File: src/rtl/uart_rx.sv
// UART receive control: 2-flop input synchroniser, 16x oversampled frame FSM,
// first-word fall-through receive FIFO and sticky error flags.
module uart_rx #(
  parameter int UART_DATA_WIDTH        = 8,
  parameter int UART_RX_FIFO_DEPTH     = 8,
  parameter int UART_RX_FIFO_PTR_WIDTH = 4
) (
  input  logic                       PCLK,
  input  logic                       PRESETN,
  input  logic                       rx_sample_pulse,
  input  logic                       UART_RX,
  input  logic                       data_bits,
  input  logic                       parity_en,
  input  logic                       parity_odd0_even1,
  input  logic                       rx_data_reg_rd,
  output logic [UART_DATA_WIDTH-1:0] rx_data,
  output logic                       rx_valid,
  output logic                       parity_err,
  output logic                       framing_err,
  output logic                       overflow_err,
  input  logic                       err_clr
);

  localparam int AW = $clog2(UART_RX_FIFO_DEPTH);
  localparam int PW = UART_RX_FIFO_PTR_WIDTH;

  localparam logic [2:0] ST_IDLE   = 3'd0;
  localparam logic [2:0] ST_START  = 3'd1;
  localparam logic [2:0] ST_DATA   = 3'd2;
  localparam logic [2:0] ST_PARITY = 3'd3;
  localparam logic [2:0] ST_STOP   = 3'd4;

  logic                       sync1_q, rx_s_q;
  logic [2:0]                 state_q, state_d;
  logic [3:0]                 sample_cnt_q, sample_cnt_d;
  logic [2:0]                 bit_cnt_q, bit_cnt_d;
  logic [UART_DATA_WIDTH-1:0] shreg_q, shreg_d;
  logic                       par_bad_q, par_bad_d;
  logic                       brk_q, brk_d;
  logic [PW-1:0]              wptr_q, wptr_d, rptr_q, rptr_d;
  logic                       parity_err_q, parity_err_d;
  logic                       framing_err_q, framing_err_d;
  logic                       overflow_err_q, overflow_err_d;
  logic [UART_DATA_WIDTH-1:0] mem_q [UART_RX_FIFO_DEPTH];

  logic       push_req, ferr_set, fifo_full, fifo_empty, pop, push_ok, ovf_set, perr_set;
  logic       par_exp;
  logic [2:0] last_bit;

  assign last_bit = data_bits ? 3'd7 : 3'd6;
  assign par_exp  = parity_odd0_even1 ? (^shreg_q) : (~^shreg_q);

  always_comb begin
    state_d      = state_q;
    sample_cnt_d = sample_cnt_q;
    bit_cnt_d    = bit_cnt_q;
    shreg_d      = shreg_q;
    par_bad_d    = par_bad_q;
    brk_d        = brk_q;
    push_req     = 1'b0;
    ferr_set     = 1'b0;
    case (state_q)
      ST_IDLE: begin
        sample_cnt_d = 4'd0;
        // After a break the line must return high before a new start is accepted
        if (brk_q) begin
          if (rx_s_q) brk_d = 1'b0;
        end else if (!rx_s_q) begin
          state_d = ST_START;
        end
      end
      ST_START: begin
        if (rx_sample_pulse) begin
          sample_cnt_d = sample_cnt_q + 4'd1;
          if (sample_cnt_q == 4'd7) begin
            sample_cnt_d = 4'd0;
            if (rx_s_q) begin
              state_d = ST_IDLE;
            end else begin
              state_d   = ST_DATA;
              bit_cnt_d = 3'd0;
              shreg_d   = '0;
              par_bad_d = 1'b0;
            end
          end
        end
      end
      ST_DATA: begin
        if (rx_sample_pulse) begin
          sample_cnt_d = sample_cnt_q + 4'd1;
          if (sample_cnt_q == 4'd15) begin
            shreg_d[bit_cnt_q] = rx_s_q;
            // >= keeps the FSM terminating if data_bits changes mid-frame
            if (bit_cnt_q >= last_bit) begin
              state_d      = parity_en ? ST_PARITY : ST_STOP;
              sample_cnt_d = 4'd0;
            end else begin
              bit_cnt_d = bit_cnt_q + 3'd1;
            end
          end
        end
      end
      ST_PARITY: begin
        if (rx_sample_pulse) begin
          sample_cnt_d = sample_cnt_q + 4'd1;
          if (sample_cnt_q == 4'd15) begin
            if (rx_s_q != par_exp) par_bad_d = 1'b1;
            state_d      = ST_STOP;
            sample_cnt_d = 4'd0;
          end
        end
      end
      ST_STOP: begin
        if (rx_sample_pulse) begin
          sample_cnt_d = sample_cnt_q + 4'd1;
          if (sample_cnt_q == 4'd15) begin
            state_d      = ST_IDLE;
            sample_cnt_d = 4'd0;
            if (rx_s_q) begin
              push_req = 1'b1;
            end else begin
              ferr_set = 1'b1;
              brk_d    = 1'b1;
            end
          end
        end
      end
      default: begin
        state_d      = ST_IDLE;
        sample_cnt_d = 4'd0;
      end
    endcase
  end

  assign fifo_empty = (wptr_q == rptr_q);
  assign fifo_full  = (wptr_q[PW-1] != rptr_q[PW-1]) && (wptr_q[AW-1:0] == rptr_q[AW-1:0]);
  assign pop        = rx_data_reg_rd && !fifo_empty;
  // A full FIFO still accepts a byte when the head is popped in the same cycle
  assign push_ok    = push_req && (!fifo_full || pop);
  assign ovf_set    = push_req && fifo_full && !pop;
  assign perr_set   = push_req && par_bad_q;

  always_comb begin
    wptr_d         = wptr_q + {{(PW-1){1'b0}}, push_ok};
    rptr_d         = rptr_q + {{(PW-1){1'b0}}, pop};
    parity_err_d   = perr_set ? 1'b1 : (err_clr ? 1'b0 : parity_err_q);
    framing_err_d  = ferr_set ? 1'b1 : (err_clr ? 1'b0 : framing_err_q);
    overflow_err_d = ovf_set  ? 1'b1 : (err_clr ? 1'b0 : overflow_err_q);
  end

  always_ff @(posedge PCLK or negedge PRESETN) begin
    if (!PRESETN) begin
      sync1_q        <= 1'b1;
      rx_s_q         <= 1'b1;
      state_q        <= ST_IDLE;
      sample_cnt_q   <= 4'd0;
      bit_cnt_q      <= 3'd0;
      shreg_q        <= '0;
      par_bad_q      <= 1'b0;
      brk_q          <= 1'b0;
      wptr_q         <= '0;
      rptr_q         <= '0;
      parity_err_q   <= 1'b0;
      framing_err_q  <= 1'b0;
      overflow_err_q <= 1'b0;
    end else begin
      sync1_q        <= UART_RX;
      rx_s_q         <= sync1_q;
      state_q        <= state_d;
      sample_cnt_q   <= sample_cnt_d;
      bit_cnt_q      <= bit_cnt_d;
      shreg_q        <= shreg_d;
      par_bad_q      <= par_bad_d;
      brk_q          <= brk_d;
      wptr_q         <= wptr_d;
      rptr_q         <= rptr_d;
      parity_err_q   <= parity_err_d;
      framing_err_q  <= framing_err_d;
      overflow_err_q <= overflow_err_d;
    end
  end

  always_ff @(posedge PCLK) begin
    if (push_ok) mem_q[wptr_q[AW-1:0]] <= shreg_q;
  end

  assign rx_valid     = !fifo_empty;
  assign rx_data      = fifo_empty ? '0 : mem_q[rptr_q[AW-1:0]];
  assign parity_err   = parity_err_q;
  assign framing_err  = framing_err_q;
  assign overflow_err = overflow_err_q;

endmodule

File: config.mk
export PLATFORM = asap7
export DESIGN_NAME = uart_rx
export DESIGN_NICKNAME = d
export VERILOG_FILES = /design/src/rtl/uart_rx.sv
export SDC_FILE = /design/constraint.sdc
export NUM_CORES = 1
export LEC_CHECK = 0
export BUFFER_PORTS_ARGS = -buffer_cell BUFx2_ASAP7_75t_R
export CORE_MARGIN = 3
export CORE_UTILIZATION = 55
export CORNER = TC
export CTS_CLUSTER_DIAMETER = 5
export DETAILED_ROUTE_END_ITERATION = 7
export MAX_ROUTING_LAYER = M5
export PLACE_DENSITY = 0.83
export SYNTH_ARGS = -nofsm -noshare
export SYNTH_HDL_FRONTEND = slang
export SYNTH_SLANG_ARGS = --single-unit
File: constraint.sdc
# times in ps, capacitances in fF
create_clock -name PCLK -period 450 [get_ports PCLK]
set_input_delay 67.5 -clock PCLK [delete_from_list [all_inputs] [get_ports PCLK]]
set_output_delay 67.5 -clock PCLK [all_outputs]
set_load 3 [all_outputs]
File: asap7_excerpts/config.mk
# Some lines of asap7/config.mk
# The design's config.mk overrides what is set with ?=.
export DONT_USE_CELLS          = *x1p*_ASAP7* *xp*_ASAP7*
export DONT_USE_CELLS          += SDF* ICG*
export MIN_ROUTING_LAYER       ?= M2
export MIN_CLK_ROUTING_LAYER   ?= M4
export MAX_ROUTING_LAYER       ?= M7
File: asap7_excerpts/tech.lef
# Some lines of asap7/lef/asap7_tech_1x_201209.lef
LAYER M1
  TYPE ROUTING ;
  DIRECTION VERTICAL ;
  PITCH 0.036 ;
  WIDTH 0.018 ;
END M1
LAYER M2
  TYPE ROUTING ;
  DIRECTION HORIZONTAL ;
  WIDTH 0.018 ;
  PITCH 0.045 0.036 ;
END M2
LAYER M3
  TYPE ROUTING ;
  DIRECTION VERTICAL ;
  PITCH 0.036 ;
  WIDTH 0.018 ;
END M3
LAYER M4
  TYPE ROUTING ;
  DIRECTION HORIZONTAL ;
  PITCH 0.048 ;
  WIDTH 0.024 ;
END M4
LAYER M5
  TYPE ROUTING ;
  DIRECTION VERTICAL ;
  PITCH 0.048 ;
  WIDTH 0.024 ;
END M5
LAYER M6
  TYPE ROUTING ;
  DIRECTION HORIZONTAL ;
  PITCH 0.064 ;
  WIDTH 0.032 ;
END M6
LAYER M7
  TYPE ROUTING ;
  DIRECTION VERTICAL ;
  PITCH 0.064 ;
  WIDTH 0.032 ;
  TYPE ROUTING ;
  DIRECTION VERTICAL ;
END M7
# Some lines of asap7/lef/asap7sc7p5t_28_R_1x_220121a.lef
SITE asap7sc7p5t
  CLASS CORE ;
  SIZE 0.054 BY 0.270 ;
END asap7sc7p5t
File: asap7_excerpts/setRC.tcl
# Some lines of asap7/setRC.tcl
# Resistance in kohm and capacitance in fF, per um of wire. Final timing uses extracted values instead.
set_layer_rc -layer M2 -resistance 4.62311E-02 -capacitance 1.84542E-01
set_layer_rc -layer M3 -resistance 3.63251E-02 -capacitance 1.53955E-01
set_layer_rc -layer M4 -resistance 2.03083E-02 -capacitance 1.89434E-01
set_layer_rc -layer M5 -resistance 1.93005E-02 -capacitance 1.71593E-01
set_layer_rc -layer M6 -resistance 1.18619E-02 -capacitance 1.76146E-01
set_layer_rc -layer M7 -resistance 1.25311E-02 -capacitance 1.47030E-01
set_wire_rc -signal -resistance 3.23151E-02 -capacitance 1.73323E-01
set_wire_rc -clock -resistance 5.13971E-02 -capacitance 1.44549E-01
File: asap7_excerpts/cells.lib
/* Excerpt of the cell library that the flow read, with its values unchanged. Cells: for some kinds
   of gate, the type with the most instances after synthesis of run 1. It also covers part of the
   worst setup path after synthesis of run 1. Some of that path's arcs have their delay table, with
   only the index points near the path's slews and loads. Where several tables fit an arc's edges,
   the slowest sets its delay; tables that set no delay on this path are left out. The other tables
   are samples, cut to their first index points. Units and nominal conditions, the same in each
   file, are given once. Everything else is left out. */
/* asap7/lib/NLDM/asap7sc7p5t_INVBUF_RVT_TT_nldm_220122.lib.gz */
library (asap7sc7p5t_INVBUF_RVT_TT_nldm_211120) {
  delay_model : table_lookup;
  capacitive_load_unit (1,ff);
  leakage_power_unit : "1pW";
  time_unit : "1ps";
  voltage_unit : "1V";
  input_threshold_pct_fall : 50;
  input_threshold_pct_rise : 50;
  nom_temperature : 25;
  nom_voltage : 0.7;
  output_threshold_pct_fall : 50;
  output_threshold_pct_rise : 50;
  slew_lower_threshold_pct_fall : 10;
  slew_lower_threshold_pct_rise : 10;
  slew_upper_threshold_pct_fall : 90;
  slew_upper_threshold_pct_rise : 90;
  operating_conditions (PVT_0P7V_25C) {
    process : 1;
    temperature : 25;
    voltage : 0.7;
  }
  lu_table_template (delay_template_7x7_x1) {
    variable_1 : input_net_transition;
    variable_2 : total_output_net_capacitance;
  }
  cell (BUFx6f_ASAP7_75t_R) {
    area : 0.1458;
    pin (Y) {
      direction : output;
      function : "A";
      max_capacitance : 184.32;
      timing () {
        related_pin : "A";
        timing_sense : positive_unate;
        timing_type : combinational;
        cell_fall (delay_template_7x7_x1) {
          index_1 ("5, 10, 20, 40");
          index_2 ("5.76, 11.52, 23.04");
          values ( \
            "18.1043, 21.8641, 28.5753", \
            "19.9362, 23.7036, 30.4251", \
            "23.4789, 27.2467, 33.9522", \
            "29.6023, 33.501, 40.2615" \
          );
        }
      }
    }
    pin (A) {
      direction : input;
      capacitance : 1.20287;
    }
  }
  cell (INVx1_ASAP7_75t_R) {
    area : 0.04374;
    leakage_power () {
      value : 51.1588;
    }
    pin (Y) {
      direction : output;
      function : "!A";
      max_capacitance : 46.08;
    }
    pin (A) {
      direction : input;
      capacitance : 0.619928;
    }
  }
}
/* asap7/lib/NLDM/asap7sc7p5t_OA_RVT_TT_nldm_211120.lib.gz */
library (asap7sc7p5t_OA_RVT_TT_nldm_211120) {
  cell (OA21x2_ASAP7_75t_R) {
    area : 0.10206;
    leakage_power () {
      value : 177.822;
    }
    pin (Y) {
      direction : output;
      function : "(A1 * B) + (A2 * B)";
      max_capacitance : 92.16;
    }
    pin (A1) {
      direction : input;
      capacitance : 0.554684;
    }
    pin (A2) {
      direction : input;
      capacitance : 0.584891;
    }
    pin (B) {
      direction : input;
      capacitance : 0.572654;
    }
  }
}
/* asap7/lib/NLDM/asap7sc7p5t_SEQ_RVT_TT_nldm_220123.lib */
library (asap7sc7p5t_SEQ_RVT_TT_nldm_220123) {
  lu_table_template (delay_template_7x7) {
    variable_1 : input_net_transition;
    variable_2 : total_output_net_capacitance;
  }
  power_lut_template (passive_power_template_7x1) {
    variable_1 : input_transition_time;
  }
  cell (DFFASRHQNx1_ASAP7_75t_R) {
    area : 0.37908;
    pin (QN) {
      direction : output;
      function : "IQN";
      max_capacitance : 46.08;
      timing () {
        related_pin : "CLK";
        timing_sense : non_unate;
        timing_type : rising_edge;
        cell_fall (delay_template_7x7) {
          index_1 ("5, 10");
          index_2 ("1.44, 2.88, 5.76");
          values ( \
            "58.133, 67.2161, 80.6453", \
            "59.8579, 68.9454, 82.3745" \
          );
        }
      }
    }
    pin (CLK) {
      direction : input;
      capacitance : 0.462899;
    }
    pin (D) {
      direction : input;
      capacitance : 0.561679;
    }
    pin (RESETN) {
      direction : input;
      capacitance : 0.73979;
    }
    pin (SETN) {
      direction : input;
      capacitance : 1.07945;
    }
    ff (IQN,IQNN) {
      clear : "!SETN";
      clocked_on : "CLK";
      next_state : "!D";
      preset : "!RESETN";
    }
  }
  cell (DFFHQNx1_ASAP7_75t_R) {
    area : 0.2916;
    leakage_power () {
      value : 229.737;
    }
    pin (QN) {
      direction : output;
      function : "IQN";
      max_capacitance : 46.08;
    }
    pin (CLK) {
      direction : input;
      capacitance : 0.474736;
      internal_power () {
        when : "(!D * !QN)";
        fall_power (passive_power_template_7x1) {
          index_1 ("5, 10, 20");
          values ( \
            "0.573837, 0.570405, 0.564506" \
          );
        }
      }
    }
    pin (D) {
      direction : input;
      capacitance : 0.558822;
    }
    ff (IQN,IQNN) {
      clocked_on : "CLK";
      next_state : "!D";
    }
  }
}
/* asap7/lib/NLDM/asap7sc7p5t_SIMPLE_RVT_TT_nldm_211120.lib.gz */
library (asap7sc7p5t_SIMPLE_RVT_TT_nldm_211120) {
  lu_table_template (delay_template_7x7_x1) {
    variable_1 : input_net_transition;
    variable_2 : total_output_net_capacitance;
  }
  cell (NAND2x1_ASAP7_75t_R) {
    area : 0.08748;
    leakage_power () {
      value : 91.2355;
    }
    pin (Y) {
      direction : output;
      function : "(!A) + (!B)";
      max_capacitance : 46.08;
    }
    pin (A) {
      direction : input;
      capacitance : 0.990183;
    }
    pin (B) {
      direction : input;
      capacitance : 0.990331;
    }
  }
  cell (OR3x1_ASAP7_75t_R) {
    area : 0.08748;
    leakage_power () {
      value : 98.7865;
    }
    pin (Y) {
      direction : output;
      function : "(A) + (B) + (C)";
      max_capacitance : 46.08;
    }
    pin (A) {
      direction : input;
      capacitance : 0.591509;
    }
    pin (B) {
      direction : input;
      capacitance : 0.553062;
    }
    pin (C) {
      direction : input;
      capacitance : 0.553348;
    }
  }
  cell (OR4x1_ASAP7_75t_R) {
    area : 0.10206;
    pin (Y) {
      direction : output;
      function : "(A) + (B) + (C) + (D)";
      max_capacitance : 46.08;
      timing () {
        related_pin : "B";
        timing_sense : positive_unate;
        timing_type : combinational;
        cell_fall (delay_template_7x7_x1) {
          index_1 ("40, 80, 160");
          index_2 ("1.44, 2.88");
          values ( \
            "46.2311, 52.866", \
            "53.6617, 60.4896", \
            "65.0833, 72.185" \
          );
        }
      }
    }
    pin (A) {
      direction : input;
      capacitance : 0.596175;
    }
    pin (B) {
      direction : input;
      capacitance : 0.551855;
    }
    pin (C) {
      direction : input;
      capacitance : 0.547777;
    }
    pin (D) {
      direction : input;
      capacitance : 0.567232;
    }
  }
  cell (OR5x1_ASAP7_75t_R) {
    area : 0.11664;
    pin (Y) {
      direction : output;
      function : "(A) + (B) + (C) + (D) + (E)";
      max_capacitance : 46.08;
      timing () {
        related_pin : "E";
        timing_sense : positive_unate;
        timing_type : combinational;
        cell_fall (delay_template_7x7_x1) {
          index_1 ("10, 20, 40");
          index_2 ("0.72, 1.44, 2.88, 5.76");
          values ( \
            "46.5301, 51.051, 58.3369, 70.1981", \
            "48.4148, 52.9409, 60.2208, 72.0801", \
            "51.6454, 56.1852, 63.4548, 75.3126" \
          );
        }
      }
    }
    pin (A) {
      direction : input;
      capacitance : 0.516661;
    }
    pin (B) {
      direction : input;
      capacitance : 0.469667;
    }
    pin (C) {
      direction : input;
      capacitance : 0.468006;
    }
    pin (D) {
      direction : input;
      capacitance : 0.468636;
    }
    pin (E) {
      direction : input;
      capacitance : 0.505944;
    }
  }
  cell (XOR2x2_ASAP7_75t_R) {
    area : 0.16038;
    pin (Y) {
      direction : output;
      function : "(A * !B) + (!A * B)";
      max_capacitance : 92.16;
      timing () {
        related_pin : "B";
        timing_sense : negative_unate;
        timing_type : combinational;
        when : "A";
        cell_rise (delay_template_7x7_x1) {
          index_1 ("10, 20");
          index_2 ("1.44, 2.88");
          values ( \
            "34.2749, 38.0655", \
            "37.7394, 41.5295" \
          );
        }
      }
    }
    pin (A) {
      direction : input;
      capacitance : 0.920837;
    }
    pin (B) {
      direction : input;
      capacitance : 0.972031;
    }
  }
}
Cells and area after synthesis of run 1, for the excerpt's cell types:

Instances and area
* NAND2x1: count 99, total area 8.661 um^2
* OA21x2: count 68, total area 6.940 um^2
* INVx1: count 65, total area 2.843 um^2
* DFFHQNx1: count 64, total area 18.662 um^2
* DFFASRHQNx1: count 33, total area 12.510 um^2
* OR3x1: count 24, total area 2.100 um^2
* BUFx6f: count 10, total area 1.458 um^2
* OR5x1: count 10, total area 1.166 um^2
* XOR2x2: count 7, total area 1.123 um^2
* OR4x1: count 3, total area 0.306 um^2
* types not in the excerpt (26): count 181, total area 20.106 um^2
* total: count 564, total area 75.874 um^2

Worst setup path after synthesis of run 1, arc by arc:

Ideal clock, no wire load.

* path kind: register -> register
* clock arrival at the launching flip-flop: 0.0 ps

Arcs
* DFFASRHQNx1: arc CLK -> QN, edge in and out rise -> fall, input slew 0.0 ps, fanout 6, output load 4.38 fF, arc delay 72.5 ps
* OR4x1: arc B -> Y, edge in and out fall -> fall, input slew 47.7 ps, fanout 4, output load 2.64 fF, arc delay 53.2 ps
* OR5x1: arc E -> Y, edge in and out fall -> fall, input slew 27.5 ps, fanout 3, output load 2.21 fF, arc delay 58.1 ps
* BUFx6f: arc A -> Y, edge in and out fall -> fall, input slew 27.2 ps, fanout 10, output load 7.40 fF, arc delay 26.8 ps
* OR5x1: arc E -> Y, edge in and out fall -> fall, input slew 13.5 ps, fanout 1, output load 1.20 fF, arc delay 50.2 ps
* BUFx6f: arc A -> Y, edge in and out fall -> fall, input slew 19.8 ps, fanout 9, output load 9.13 fF, arc delay 25.6 ps
* BUFx6f: arc A -> Y, edge in and out fall -> fall, input slew 15.1 ps, fanout 10, output load 6.17 fF, arc delay 22.0 ps
* XOR2x2: arc B -> Y, edge in and out fall -> rise, input slew 11.8 ps, fanout 1, output load 0.56 fF, arc delay 32.6 ps

* arrival time: 341.0 ps
* data required time: 431.1 ps
* setup slack: 90.1 ps

==> flow_summary.json, run 1 <==
{
  "fin_skew_ps": 4.98,
  "critPathSlowestCell": "DFFASRHQNx1",
  "final-hold-violation-count": 0,
  "drt_iter0_markers": 111,
  "worst_pin_slew_ps": 149,
  "wl_m4_um": 108,
  "htree_levels": 3,
  "synth_top_area_share_pct": 24.6,
  "ys_top_cells_by_area": "DFFHQNx1 25%, DFFASRHQNx1 16%, NAND2x1 11%, OA21x2 9.1%, OA211x2 5.2%",
  "crit_type": "flop to output pin",
  "die_w_um": 17.7,
  "rrSetupSlack_ps": 56,
  "relSlewSlack_pct": 53.3,
  "cp-start-kind": "flop",
  "cts_root_buf": "BUFx4",
  "synthArstFlopShare_pct": 34.0,
  "drc_errors": 0,
  "p_int_mw": 0.566,
  "yosysWarnings": 1,
  "initial_utilization_pct": 57.1,
  "crit_chain": "BUFx4 > XOR2x2 > OR4x2 > AND3x1 > BUFx2",
  "rows": 42,
  "cp-end-kind": "output pin",
  "swShare_pct": 36.3,
  "antennaDiodeCount": 0,
  "viasPerCell": 7.28,
  "power_frac_seq_pct": 31.8,
  "fmax_ghz": 2.34,
  "wl_m3_um": 660,
  "finalCritPeriodShare_pct": 94.9,
  "ys_types": 36,
  "ir_worst_vdd_uv": 2960,
  "place_inst": 670,
  "clkPwrFrac_pct": 23.4,
  "numCtsBuffers": 9,
  "io_buffers": 20,
  "p_leak_nw": 59.3,
  "rsz0062_at_grt": "false",
  "synthesis.area_um2": 75.9,
  "drtAntennaViolNets": 0,
  "wl_per_cell_um": 1.93,
  "power.density_nw_per_um2": 11000,
  "path_clk_slew_ps": 31,
  "grt_start_max_net_pins": 35,
  "worstPathRequired_ps": 383,
  "dr_total_vias": 5002,
  "setup_viol": 0,
  "critPathArrivalTime_ps": 360,
  "clockBufferDepth": 2,
  "drv_slew": 0,
  "power_switching_mw": 0.323,
  "fill_cells": 660,
  "synth_seq_cells": 97,
  "clkLatencyLatePin_ps": 67,
  "drive_gt1_share_pct": 30.8,
  "dr.pass1.iters": 4,
  "gp_congestion": 0.558,
  "yosysTopAreaCell": "DFFHQNx1",
  "syn_inst": 564,
  "fin_tns_setup_ps": 0,
  "first_global_vias": 4431,
  "die_area_um2": 315,
  "maxCapViolCount": 0,
  "synth.avg_cell_area_um2": 0.135,
  "comb_power_share_pct": 44.7,
  "cts.sinks": 97,
  "die_h_um": 17.7,
  "synthTopCellsByCount": "99 x NAND2x1, 68 x OA21x2, 65 x INVx1",
  "instances_no_fill": 687,
  "core_um2": 133,
  "hold_class": "primary input to flop",
  "outcome": "finished clean",
  "pin_count": 21,
  "critPathTopFamily": "simple AND/OR/NAND/NOR gates",
  "period_needed_ps": 427,
  "grt_usage_pct": 6.58,
  "synth-main-ff-cell": "DFFHQNx1",
  "grt_pass1_wl_um": 2140,
  "wirelength_um": 1330,
  "cp_slowest_stage_delay_ps": 75,
  "synth.most_common_cell": "NAND2x1",
  "seq_area_frac_synth_pct": 41.1,
  "cts_tree": "done",
  "overflow": 0,
  "final_nets": 607,
  "hpwl_um": 938,
  "area_growth_pct": 6.44,
  "cp_max_fo": 34,
  "wl_m2_um": 523,
  "path_buf_inv": 2
}
==> area by class of cell <==
cell class | count | area [µm²] | share of cell area [%]
flip-flops and latches | 97 | 31.2 | 38.6
tie cells | 33 | 1.44 | 1.79
well taps | 84 | 2.45 | 3.03
clock buffers | 12 | 2.23 | 2.76
repair buffers | 30 | 2.33 | 2.89
clock inverters | 4 | 0.875 | 1.08
multi-input cells | 362 | 37.4 | 46.3
inverters | 65 | 2.84 | 3.52
==> per-stage QoR <==
step                      utilization (%)  cell area [µm²]  setup WS [ps]  power, mW  hold WS [ps]
after global placement               58.4             77.6           68.3      0.683          46.8
final                                60.8             80.8           22.9      0.889          9.59
after CTS                            60.8             80.7           7.94      0.891          7.83
after detailed placement             58.4             77.6           64.3      0.689          48.2
after floorplan                         -             77.3           90.1      0.633          40.8
after global routing                 60.8             80.8           9.01      0.920          5.09
==> state kept, by name, indices dropped and copies added, names as in the netlist <==
signal	flops
bit_cnt_q	3
brk_q	1
framing_err	1
mem_q	64
overflow_err	1
par_bad_q	1
parity_err	1
rptr_q	4
rx_s_q	1
sample_cnt_q	4
shreg_q	8
state_q	3
sync1_q	1
wptr_q	4
==> power by group through the flow <==
stage	clock (mW)	sequential, mW	combinational, mW
after floorplan	0	0.288	0.346
after global routing	0.218	0.285	0.417
final	0.208	0.283	0.398
after detailed placement	0	0.291	0.397
after global placement	0	0.291	0.392
after CTS	0.210	0.283	0.398
==> cells in the final DEF, fill, tap and decap left out, types with 8 or more instances in the layout <==
master | synthesis | final
AO21x1 | 21 | 21
TIEHIx1 | 1 | 33
OR5x1 | 10 | 10
OA211x2 | 34 | 34
OA21x2 | 68 | 68
AOI21x1 | 11 | 11
AND2x2 | 8 | 8
BUFx2 | 21 | 21
OR3x1 | 24 | 24
BUFx3 | 3 | 8
BUFx4 | 0 | 10
INVx1 | 65 | 65
DFFHQNx1 | 64 | 64
AND3x1 | 21 | 21
NAND2x1 | 99 | 99
DFFASRHQNx1 | 33 | 33
XNOR2x2 | 17 | 17
==> final timing paths <==
check,startpoint,end,cells past startpoint
max,rptr_q[0],rx_data[1],5
min,err_clr,overflow_err,2
max reg2reg,sample_cnt_q[0],mem_q[5][0],5
min reg2reg,sync1_q,rx_s_q,1
max in group asynchronous,PRESETN,rx_s_q,1
min in group asynchronous,PRESETN,state_q[1],1
==> metal layers <==
metal	track usage (%)	part of all wire, %	vias up
M7	-	0	-
M6	-	0	0
M5	1.66	2.6	0
M4	1.38	8.1	21
M3	9.98	50	253
M2	11.5	39	2791
M1	-	-	1937
==> worst register-to-register path, stage delays in order, from the launching register on <==
cell and delay [ps]:
DFFASRHQNx1 85, OR4x1 57, OR5x1 71, OR5x1 108
NAND2x1 34, OA21x2 26
==> repair_timing <==
item / CTS / global route
resized for setup: 0 / 2
endpoints found under the setup margin: 0 / 2
setup buffers: 0 / 0
endpoints found under the hold margin: 1 / 0
hold buffers: 1 / 0
==> cells by family (layout without fill, tap and decap cells) <==
group                  after synthesis  count (layout)  synth area share, %
AO/OA/AOI/OAI                      153             153                 22.0
AND/OR/NAND/NOR                    185             185                 22.3
XOR/XNOR                            24              24                 5.07
other                                1              33               0.0576
buffers and inverters              104             111                 9.57
flip-flops                          97              97                 41.1
Power figures use the tool's default switching activity.
==> run 2: changes to the inputs <==
--- a/config.mk
+++ b/config.mk
@@ -6,13 +6,15 @@
 export NUM_CORES = 1
 export LEC_CHECK = 0
 export BUFFER_PORTS_ARGS = -buffer_cell BUFx2_ASAP7_75t_R
+export CAP_MARGIN = 10
 export CORE_MARGIN = 3
-export CORE_UTILIZATION = 55
+export CORE_UTILIZATION = 60
 export CORNER = TC
 export CTS_CLUSTER_DIAMETER = 5
 export DETAILED_ROUTE_END_ITERATION = 7
 export MAX_ROUTING_LAYER = M5
-export PLACE_DENSITY = 0.83
+export PLACE_DENSITY = 0.89
 export SYNTH_ARGS = -nofsm -noshare
 export SYNTH_HDL_FRONTEND = slang
 export SYNTH_SLANG_ARGS = --single-unit
+export TNS_END_PERCENT = 100
==> run 2 against run 1 <==
  * Hold slack better by 1.9 ps
  * Non-clock buffer count decreased by 2
  * Sequential share of layout area up 0.78 points
  * Clock skew is 0.12 ps lower
  * Wire length decreased by 2.3%
  * Clock power fell by 29%
  * Total power fell by 7.2%
  * Core utilization is 4.8 points higher
  * Via count is 1.5% lower
==> flow_summary.json, run 2 (synthesized netlist as in run 1, its figures left out) <==
{
  "power.density_nw_per_um2": 10400,
  "critPathTopFamily": "simple AND/OR/NAND/NOR gates",
  "drtAntennaViolNets": 0,
  "antennaDiodeCount": 0,
  "fill_cells": 580,
  "post-route-util_pct": 65.6,
  "drv_slew": 0,
  "die_w_um": 17.2,
  "viasPerCell": 7.23,
  "power_frac_seq_pct": 35.2,
  "p_int_mw": 0.518,
  "cts.sinks": 97,
  "finalCritPeriodShare_pct": 93.2,
  "worstPathRequired_ps": 383,
  "cp-end-kind": "output pin",
  "reg2reg_depth": 5,
  "grt_pass1_wl_um": 2100,
  "fmax_ghz": 2.38,
  "cts_tree": "done",
  "critPathSlowestCell": "DFFASRHQNx1",
  "die_h_um": 17.2,
  "power_switching_mw": 0.307,
  "largest_reg_flops": 64,
  "path_buf_inv": 2,
  "io_buffers": 20,
  "critPathArrivalTime_ps": 352,
  "fin_skew_ps": 4.86,
  "hold_class": "primary input to flop",
  "die_area_um2": 297,
  "outcome": "finished clean",
  "rows": 40,
  "cts_setup_buffers": 0,
  "area_growth_pct": 4.32,
  "worst_pin_slew_ps": 156,
  "final_common_cell": "NAND2x1",
  "overflow": 0,
  "core_um2": 121,
  "crit_type": "flop to output pin",
  "cts_root_buf": "BUFx4",
  "holdPathEnd": "overflow_err",
  "path_clk_slew_ps": 28,
  "cp-start-kind": "flop",
  "final-hold-violation-count": 0,
  "htree_levels": 3,
  "crit_chain": "BUFx6f > XOR2x2 > OR4x1 > AND3x1 > BUFx2",
  "drc_errors": 0,
  "dr_total_vias": 4927,
  "rsz0062_at_grt": "false",
  "relSlewSlack_pct": 51.3,
  "clkPwrFrac_pct": 17.9,
  "pin_count": 21,
  "wirelength_um": 1300,
  "comb_power_share_pct": 46.9,
  "wl_per_cell_um": 1.90,
  "ir_worst_vdd_uv": 6960,
  "fin_tns_setup_ps": 0,
  "drt_iter0_markers": 163,
  "drive_gt1_share_pct": 30.6,
  "swShare_pct": 37.2,
  "maxCapViolCount": 0,
  "cp_slowest_stage_delay_ps": 71,
  "hp-start": "err_clr",
  "grt_start_max_net_pins": 67,
  "initial_utilization_pct": 62.9,
  "clockBufferDepth": 2,
  "cp_max_fo": 66,
  "final_cell_mix": "99 x NAND2x1, 68 x OA21x2, 64 x INVx1, 64 x DFFHQNx1, 34 x OA211x2",
  "min_path_cells": 2,
  "p_leak_nw": 57.4,
  "numCtsBuffers": 9,
  "hpwl_um": 961,
  "grt_usage_pct": 6.79,
  "period_needed_ps": 420,
  "setup_viol": 0,
  "dr.pass1.iters": 4,
  "r2r-end": "mem_q[6][3]",
  "final_nets": 605,
  "gp_congestion": 0.587,
  "first_global_vias": 4380,
  "worstReg2RegStart": "sample_cnt_q[0]",
  "clkLatencyLatePin_ps": 66,
  "rrSetupSlack_ps": 54
}
==> run 2: cell count changes in the layout (fill, tap and decap cells not counted), moves of 2 or more <==
cell,before,now
INVx2,0,2
BUFx10,0,2
BUFx24,3,0
BUFx3,8,6
INVx6,2,0
INVx3,0,2
==> run 2: per-stage QoR <==
stage                     power, mW  setup slack [ps]  hold WS [ps]  cells  instance area [µm²]
final                         0.825              30.5          11.5    681                 79.2
after global routing          0.854              19.2          8.08    681                 79.2
after CTS                     0.826              7.12          9.59    681                 79.1
after detailed placement      0.684              58.6          47.4    664                 77.3
after global placement        0.679              64.2          46.9    664                 77.3
after floorplan               0.633              90.1          40.8    596                 77.3
==> run 2: cell type report <==
type | count | area (µm²) | area share (%)
Multi-Input combinational cell | 362 | 37.4 | 47.2
Sequential cell | 97 | 31.2 | 39.4
Inverter | 65 | 2.86 | 3.61
Tap cell | 80 | 2.33 | 2.95
Timing Repair Buffer | 28 | 2.20 | 2.78
Clock buffer | 12 | 1.44 | 1.82
Tie cell | 33 | 1.44 | 1.82
Clock inverter | 4 | 0.306 | 0.387
==> run 2: timing repair <==
item,CTS,global route
gates resized for setup,0,1
endpoints found under the hold margin,1,0
hold buffers,1,0
setup endpoints to repair,0,8
==> run 2: worst max path at each step <==
stage | startpoint | to | slack [ps] | cells after the start
CTS | rptr_q[1] | rx_data[4] | 7 | 5
global route | rptr_q[0] | rx_data[4] | 19 | 5
global placement | sample_cnt_q[0] | mem_q[6][4] | 64 | 5
detailed placement | sample_cnt_q[0] | mem_q[6][3] | 59 | 5
floorplan | sample_cnt_q[0] | wptr_q[3] | 90 | 7
finish | rptr_q[0] | rx_data[4] | 30 | 5
==> run 2: metal layers <==
layer	track usage (%)	routed length, µm	vias to the layer above
M1	-	-	1933
M2	12.3	521	2700
M3	10.0	622	270
M4	1.64	128	24
M5	1.39	25	0
M6	-	0	0
M7	-	0	-
==> run 2: power by group through the flow <==
stage | Sequential (mW) | Combinational (mW) | Clock [mW]
CTS | 0.290 | 0.388 | 0.149
global placement | 0.297 | 0.382 | 0
finish | 0.290 | 0.387 | 0.148
global route | 0.292 | 0.406 | 0.156
detailed placement | 0.298 | 0.386 | 0
floorplan | 0.288 | 0.346 | 0
==> run 3: changes to the inputs <==
--- a/config.mk
+++ b/config.mk
@@ -7,7 +7,6 @@
 export LEC_CHECK = 0
 export BUFFER_PORTS_ARGS = -buffer_cell BUFx2_ASAP7_75t_R
 export CAP_MARGIN = 10
-export CORE_MARGIN = 3
 export CORE_UTILIZATION = 60
 export CORNER = TC
 export CTS_CLUSTER_DIAMETER = 5
==> run 3 against run 2 <==
  * Hold slack hardly changed
  * Cell count grew 1.0%
  * Combinational power rose by 3%
  * Via count decreased by 0.30%
  * Clock skew down 0.20 ps
  * Clock power is 40% higher
  * Fmax up 0.16%
  * Register-to-register slack about the same
  * Critical path type unchanged
==> flow_summary.json, run 3 (synthesized netlist as in run 1, its figures left out) <==
{
  "outcome": "finished clean",
  "grt_usage_pct": 11.6,
  "die_w_um": 13.2,
  "multi_input_area_um2": 37.4,
  "die_h_um": 13.2,
  "cts.sinks": 97,
  "fmax_ghz": 2.39,
  "fin_tns_setup_ps": 0,
  "path_buf_inv": 2,
  "wl_m4_um": 112,
  "final_common_cell": "NAND2x1",
  "hp-start": "err_clr",
  "total_power_mw": 0.892,
  "drtAntennaViolNets": 0,
  "htree_levels": 3,
  "wl_m3_um": 643,
  "min_path_cells": 2,
  "clockBufferDepth": 2,
  "p_leak_nw": 59.9,
  "core_um2": 124,
  "overflow": 0,
  "rsz0062_at_grt": "false",
  "crit_type": "flop to output pin",
  "wl_per_cell_um": 1.82,
  "worstReg2RegStart": "sample_cnt_q[1]",
  "antennaDiodeCount": 0,
  "hold_class": "primary input to flop",
  "drive_gt1_share_pct": 31.4,
  "critPathArrivalTime_ps": 351,
  "seqCellArea_um2": 31.2,
  "initial_utilization_pct": 61.3,
  "pin_count": 21,
  "critPathSlowestCell": "DFFASRHQNx1",
  "period_needed_ps": 419,
  "drc_errors": 0,
  "path_clk_slew_ps": 29,
  "crit_chain": "BUFx6f > XOR2x2 > OR4x2 > AND3x1 > BUFx2",
  "largest_reg_flops": 64,
  "rows": 41,
  "first_global_vias": 4450,
  "maxCapViolCount": 0,
  "cts_tree": "done",
  "dr.pass1.iters": 4,
  "reg2reg_depth": 5,
  "grt_pass1_wl_um": 2070,
  "cp_slowest_stage_delay_ps": 73,
  "r2r-end": "mem_q[7][3]",
  "final_nets": 610,
  "gp_congestion": 0.578,
  "area_growth_pct": 6.26,
  "worstPathRequired_ps": 383,
  "cp_max_fo": 66,
  "wirelength_um": 1250,
  "holdPathEnd": "overflow_err",
  "cts_root_buf": "BUFx4",
  "drv_slew": 0,
  "critPathTopFamily": "simple AND/OR/NAND/NOR gates",
  "final-hold-violation-count": 0,
  "power.density_nw_per_um2": 11100,
  "rrSetupSlack_ps": 53,
  "fill_cells": 600,
  "relSlewSlack_pct": 52.6,
  "grt_start_max_net_pins": 67,
  "viasPerCell": 7.14,
  "fin_skew_ps": 4.66,
  "final_cell_mix": "99 x NAND2x1, 68 x OA21x2, 64 x INVx1, 64 x DFFHQNx1, 34 x OA211x2",
  "die_area_um2": 175,
  "dr_total_vias": 4912,
  "worst_pin_slew_ps": 152,
  "wl_m2_um": 473,
  "setup_viol": 0,
  "numCtsBuffers": 9,
  "hpwl_um": 883,
  "cp-start-kind": "flop",
  "final_area_um2": 80.6,
  "drt_iter0_markers": 153,
  "io_buffers": 20,
  "place_area_um2": 77.5,
  "finalCritPeriodShare_pct": 93.1,
  "clkLatencyLatePin_ps": 66,
  "ir_worst_vdd_uv": 7470,
  "cp-end-kind": "output pin"
}
run 3: cell types whose count changed in the layout (fill, tap and decap cells not counted), sizes merged:
cell  delta
BUF      +7
INV      -2
run 3: final cells by class:
cell class | instances | area share [%]
Clock buffer | 14 | 3.11
Clock inverter | 2 | 0.253
Inverter | 65 | 3.54
Multi-Input combinational cell | 362 | 46.4
Sequential cell | 97 | 38.7
Tap cell | 82 | 2.97
Tie cell | 33 | 1.79
Timing Repair Buffer | 33 | 3.27
run 3: report_power, final:
| group | switching [mW] | leakage (nW) | total, mW | internal (mW) |
|---|---|---|---|---|
| Clock | 0.0901 | 3.85 | 0.207 | 0.116 |
| Combinational | 0.195 | 35.6 | 0.398 | 0.203 |
| Sequential | 0.0281 | 20.5 | 0.287 | 0.259 |
run 3: how the worst max path moves through the flow:
| stage | cells after the start | endpoint | startpoint | slack (ps) |
|---|---|---|---|---|
| finish | 5 | rx_data[6] | rptr_q[0] | 31 |
| global route | 5 | rx_data[6] | rptr_q[0] | 9 |
| CTS | 5 | rx_data[5] | rptr_q[1] | 6 |
| detailed placement | 5 | mem_q[6][6] | sample_cnt_q[0] | 62 |
| global placement | 6 | mem_q[7][6] | rx_sample_pulse | 70 |
| floorplan | 7 | wptr_q[3] | sample_cnt_q[0] | 90 |
run 3: what timing repair did:
action	CTS	global route
hold buffers	1	0
setup buffers	0	4
hold endpoints to repair	1	0
endpoints found under the setup margin	0	8
gates resized for setup	0	2
run 3: routing by layer:
metal / GRT usage [%] / part of all wire (%) / up-vias
M1: - / - / 1943
M2: 20.9 / 38 / 2675
M3: 18.4 / 51 / 271
M4: 1.69 / 8.9 / 23
M5: 2.63 / 1.9 / 0
M6: - / 0 / 0
M7: - / 0 / -
run 3: per-stage QoR:
step	hold slack (ps)	cells	setup WS, ps	util (%)
after detailed placement	47.1	667	62.0	62.6
after global placement	46.9	667	69.9	62.6
after floorplan	40.8	596	90.1	-
after CTS	9.43	684	6.34	64.9
after global routing	6.49	688	8.66	65.2
final	11.5	688	31.1	65.2
